<file path="config.mk">
export PLATFORM = asap7
export DESIGN_NAME = fifo_write_arbiter
export DESIGN_NICKNAME = d
export VERILOG_FILES = /design/src/rtl/fifo_write_arbiter.sv
export SDC_FILE = /design/constraint.sdc
export NUM_CORES = 1
export LEC_CHECK = 0
export ABC_CLOCK_PERIOD_IN_PS = 395
export BUFFER_PORTS_ARGS = -buffer_cell BUFx2_ASAP7_75t_R
export CELL_PAD_IN_SITES_DETAIL_PLACEMENT = 0
export CELL_PAD_IN_SITES_GLOBAL_PLACEMENT = 1
export CORE_UTILIZATION = 30
export CORNER = TC
export DETAILED_ROUTE_END_ITERATION = 12
export GPL_TIMING_DRIVEN = 1
export PLACE_DENSITY_LB_ADDON = 0.1
export REMOVE_ABC_BUFFERS = 1
export SETUP_SLACK_MARGIN = 2.0
export SLEW_MARGIN = 20
export SYNTH_ARGS = -nofsm -noshare
export SYNTH_HDL_FRONTEND = slang
export SYNTH_SLANG_ARGS = --single-unit
</file>
<file path="constraint.sdc">
# times in ps, capacitances in fF
create_clock -name wclk -period 395 [get_ports wclk]
set_clock_uncertainty 5 [all_clocks]
set_input_delay 19.75 -clock wclk [delete_from_list [all_inputs] [get_ports wclk]]
set_output_delay 19.75 -clock wclk [all_outputs]
set_load 1 [all_outputs]
</file>
<file path="src/rtl/fifo_write_arbiter.sv">
// rtl/fifo_write_arbiter.sv - round-robin write-port arbiter with burst lock for the async FIFO write side
module fifo_write_arbiter #(
    parameter int N_REQ      = 4,
    parameter int DATA_WIDTH = 8,
    parameter int MAX_BURST  = 4,
    parameter int CNT_WIDTH  = 16
) (
    input  logic                          wclk,
    input  logic                          rst,
    input  logic                          enable,
    input  logic [N_REQ-1:0]              req,
    input  logic [N_REQ*DATA_WIDTH-1:0]   req_data,
    output logic [N_REQ-1:0]              gnt,
    input  logic                          full,
    output logic                          signal_write,
    output logic [DATA_WIDTH-1:0]         write_data,
    output logic [$clog2(N_REQ)-1:0]      owner,
    output logic                          busy,
    output logic [CNT_WIDTH-1:0]          wr_count,
    output logic [CNT_WIDTH-1:0]          stall_count
);

    localparam int OW = $clog2(N_REQ);
    localparam int BW = $clog2(MAX_BURST + 1);

    typedef enum logic {
        IDLE  = 1'b0,
        BURST = 1'b1
    } state_t;

    state_t          state;
    state_t          next_state;
    logic [OW-1:0]   last;
    logic [OW-1:0]   next_last;
    logic [OW-1:0]   next_owner;
    logic [BW-1:0]   burst_cnt;
    logic [BW-1:0]   next_burst;
    logic            rr_found;
    logic [OW-1:0]   rr_idx;
    logic            grant;
    logic [OW-1:0]   grant_idx;
    logic            do_arb;
    logic            stall;

    // Round-robin pick: first requester after the last winner, wrapping.
    always_comb begin
        rr_found = 1'b0;
        rr_idx   = '0;
        for (int i = 1; i <= N_REQ; i++) begin
            if (!rr_found && req[(int'(last) + i) % N_REQ]) begin
                rr_found = 1'b1;
                rr_idx   = OW'((int'(last) + i) % N_REQ);
            end
        end
    end

    // Next-state and grant decision; a released burst falls through to arbitration in the same cycle.
    always_comb begin
        next_state = state;
        next_last  = last;
        next_owner = owner;
        next_burst = burst_cnt;
        grant      = 1'b0;
        grant_idx  = owner;
        do_arb     = 1'b0;
        if (!enable) begin
            next_state = IDLE;
        end else begin
            case (state)
                IDLE: do_arb = 1'b1;
                BURST: begin
                    if (req[owner]) begin
                        // Full stalls the owner without dropping the lock or the burst count.
                        if (!full) begin
                            grant      = 1'b1;
                            grant_idx  = owner;
                            next_burst = burst_cnt + BW'(1);
                            if ((burst_cnt + BW'(1)) == BW'(MAX_BURST))
                                next_state = IDLE;
                        end
                    end else begin
                        do_arb = 1'b1;
                    end
                end
                default: next_state = IDLE;
            endcase
            if (do_arb) begin
                if (rr_found && !full) begin
                    grant      = 1'b1;
                    grant_idx  = rr_idx;
                    next_last  = rr_idx;
                    next_owner = rr_idx;
                    next_burst = BW'(1);
                    next_state = (MAX_BURST > 1) ? BURST : IDLE;
                end else begin
                    next_state = IDLE;
                end
            end
        end
        if (rst)
            grant = 1'b0;
    end

    // Write-port outputs driven straight from the grant decision.
    always_comb begin
        gnt            = '0;
        gnt[grant_idx] = grant;
        signal_write   = grant;
        write_data     = grant ? req_data[int'(grant_idx)*DATA_WIDTH +: DATA_WIDTH] : '0;
    end

    assign busy  = (state == BURST);
    assign stall = enable && (|req) && full;

    // Arbiter state registers.
    always_ff @(posedge wclk or posedge rst) begin
        if (rst) begin
            state     <= IDLE;
            last      <= OW'(N_REQ - 1);
            owner     <= '0;
            burst_cnt <= '0;
        end else begin
            state     <= next_state;
            last      <= next_last;
            owner     <= next_owner;
            burst_cnt <= next_burst;
        end
    end

    // Statistics: writes wrap, stalls saturate.
    always_ff @(posedge wclk or posedge rst) begin
        if (rst) begin
            wr_count    <= '0;
            stall_count <= '0;
        end else begin
            if (grant)
                wr_count <= wr_count + CNT_WIDTH'(1);
            if (stall && (stall_count != '1))
                stall_count <= stall_count + CNT_WIDTH'(1);
        end
    end

endmodule

</file>
==> reports/qor.yml <==
synth_cell_types: 29
synth_comb_area_leader: "simple AND/OR/NAND/NOR gates"
arrival_ps: 355
synth_adder_area_share: 0
min-delay-path-class: "input port to flop"
nNetsFinal: 497
start_util: 0.306
grt_max_degree: 25
slowest_stage: "DFFASRHQNx1"
yosys.area_share.xor_xnor: 0.0889
clock_latency_ps: 57
async_flop_share: 1.00
grt_overflow: 0
grt_pass1_wl_mm: 1.53
p_leak_nw: 39.9
syn_area_um2: 41.7
synth_top_area_frac: 0.364
numCtsBuffers: 5
worst_ep_required_time_ps: 370
post_drt_wl_per_cell_um: 1.71
path_max_fanout: 20
cp-end-kind: "output port"
grt_pass1_vias: 3151
fin_crit_sh: 0.962
synth_most_common_cell: "AND2x2"
holdWs_ps: 5.99
rows: 43
max_stage_delay_ps: 78
synth_compound_area_frac: 0.198
area_growth_pct: 28.0
cts.path.max_buffers: 2
crit_type: "flop to output port"
vdd_drop_max_mv: 2.44
n_antenna_cell: 0
cts_tree: "built"
yosys.area_share.simple: 0.282
routed_wl_um: 930
min_period_ps: 380
yosys-top-cells-count: "AND2x2 (46), INVx1 (44), AO21x1 (40), DFFASRHQNx1 (40), OR2x2 (29)"
final_area_um2: 53.3
antenna_left: 0
clkSinkCount: 40
viasPerCell: 5.96
relSlewSlack: 0.307
htreeDepth: 2
clk_pin_slew_worst_paths_ps: 25
postSynthAreaPerCell_um2: 0.128
instances_no_fill: 543
drv_cap: 0
fin_util: 0.392
clockRootBuffer: "BUFx4"
crit_path_start_kind: "flop"
drc: 0
routed-via-count: 3234
io_pins: 88
grt_setup_unrepaired: "false"
hold_violations: 0
yosysTopAreaCell: "DFFASRHQNx1"
synthTopCellsByArea: "DFFASRHQNx1 (36%), AND2x2 (9.7%), XNOR2x2 (8.5%), AO21x1 (8.4%), OR2x2 (6.1%)"
netlist_instances: 325
die_area_um2: 190
core_um2: 136
power.density_nw_per_um2: 10200
drt_iter0_drc: 60
ys.flop_type: "DFFASRHQNx1"
crit_chain: "AND2x2, AO21x1, AO22x2, OR2x6, OR2x2, AO32x1, BUFx2"
place_area_um2: 51.9
slew_violations: 0
post-place-cells: 532
drive_gt1_frac: 0.484
fp.dieW_um: 13.8
dpl.hpwl_um: 720
ys_warn_count: 1
track_usage: 0.0610
die_h_um: 13.8
ys_seq_elements: 40
setup_viol: 0
outcome: "complete, no violations"
yosysSeqAreaShare: 0.364
gp_congestion: 0.527
first_pass_iters: 3
worst_pin_slew_ps: 222
max_freq_mhz: 2630
io_buffers: 87
## sequential cells by signal, indices dropped and copies added (netlist names)
name         cells
stall_count     16
burst_cnt        3
owner            2
wr_count        16
busy             1
last             2
## logic make-up (layout without fill, tap and decap cells)
group	after synthesis	count (layout)
buf+inv	54	147
other cells	1	40
compound gates	81	81
simple gates	126	126
flops	40	40
xor+xnor	23	23
## worst max-delay path: cells and delay by family, from the launching register on
kind,cells,cell delay (ps)
AO/OA/AOI/OAI,3,98
buffers and inverters,1,21
AND/OR/NAND/NOR,3,97
flip-flops,1,78
## cells in the final DEF (no fill, tap or decap), types with 2 or more instances in the layout
| master | n |
|---|---|
| AND2x2 | 46 |
| AND3x1 | 5 |
| AO21x1 | 39 |
| AO32x1 | 10 |
| AOI21x1 | 5 |
| BUFx2 | 88 |
| BUFx3 | 6 |
| BUFx4 | 5 |
| BUFx6f | 2 |
| DFFASRHQNx1 | 40 |
| INVx1 | 43 |
| NAND2x1 | 6 |
| NOR2x1 | 9 |
| NOR3x1 | 2 |
| OA21x2 | 14 |
| OAI21x1 | 8 |
| OR2x2 | 28 |
| OR3x1 | 16 |
| OR4x1 | 5 |
| OR5x1 | 4 |
| TIEHIx1 | 40 |
| XNOR2x2 | 22 |
## path summary, 6_finish.rpt
path                                 start  cells past startpoint  slack (ps)         endpoint
max in group asynchronous              rst                      3         255  stall_count[14]
setup / recovery                  owner[1]                      7          15    write_data[6]
hold reg to reg            stall_count[15]                      1          54  stall_count[15]
setup reg to reg            stall_count[1]                      6          60   stall_count[5]
hold / removal                      enable                      4           6             busy
min in group asynchronous              rst                      2          21      wr_count[0]
## through the flow
| step | power, mW | TNS (ps) | setup WS [ps] |
|---|---|---|---|
| after floorplan | 0.393 | -337 | -45.2 |
| after global placement | 0.464 | 0 | 41.0 |
| after detailed placement | 0.465 | 0 | 32.5 |
| after CTS | 0.543 | 0 | 5.17 |
| after global routing | 0.569 | 0 | 2.85 |
| final | 0.543 | 0 | 15.2 |
## what timing repair did
action / 4_1_cts / 5_1_grt
setup buffers: 1 / 2
resized for setup: 4 / 3
hold buffers: 1 / 0
pin swaps: 0 / 1
endpoints found under the setup margin: 12 / 10
hold endpoints to repair: 2 / 0
## metal layers
layer / GRT usage / wire length, µm / share of wire / vias to the layer above
M1: - / - / - / 1296
M2: 0.134 / 384 / 0.41 / 1742
M3: 0.116 / 426 / 0.46 / 154
M4: 0.0273 / 80 / 0.086 / 42
M5: 0.0210 / 38 / 0.041 / 0
M6: 0 / 0 / 0 / 0
M7: 0 / 0 / 0 / -
## layout make-up
| type | count | area, µm² |
|---|---|---|
| fill | 771 | 82.7 |
| clock buffer | 6 | 0.714 |
| tie | 40 | 1.75 |
| inverter | 44 | 1.94 |
| clock inverter | 1 | 0.0875 |
| tap | 86 | 2.51 |
| multi-input combinational | 230 | 24.0 |
| timing repair buffer | 96 | 7.23 |
| sequential | 40 | 15.2 |
## where the power goes
group | internal [mW] | switching [mW] | total, mW
sequential | 0.144 | 0.0339 | 0.178
combinational | 0.165 | 0.126 | 0.291
clock | 0.0348 | 0.0394 | 0.0742
total | 0.344 | 0.199 | 0.543
No activity file was read; power rests on OpenSTA's default activity.
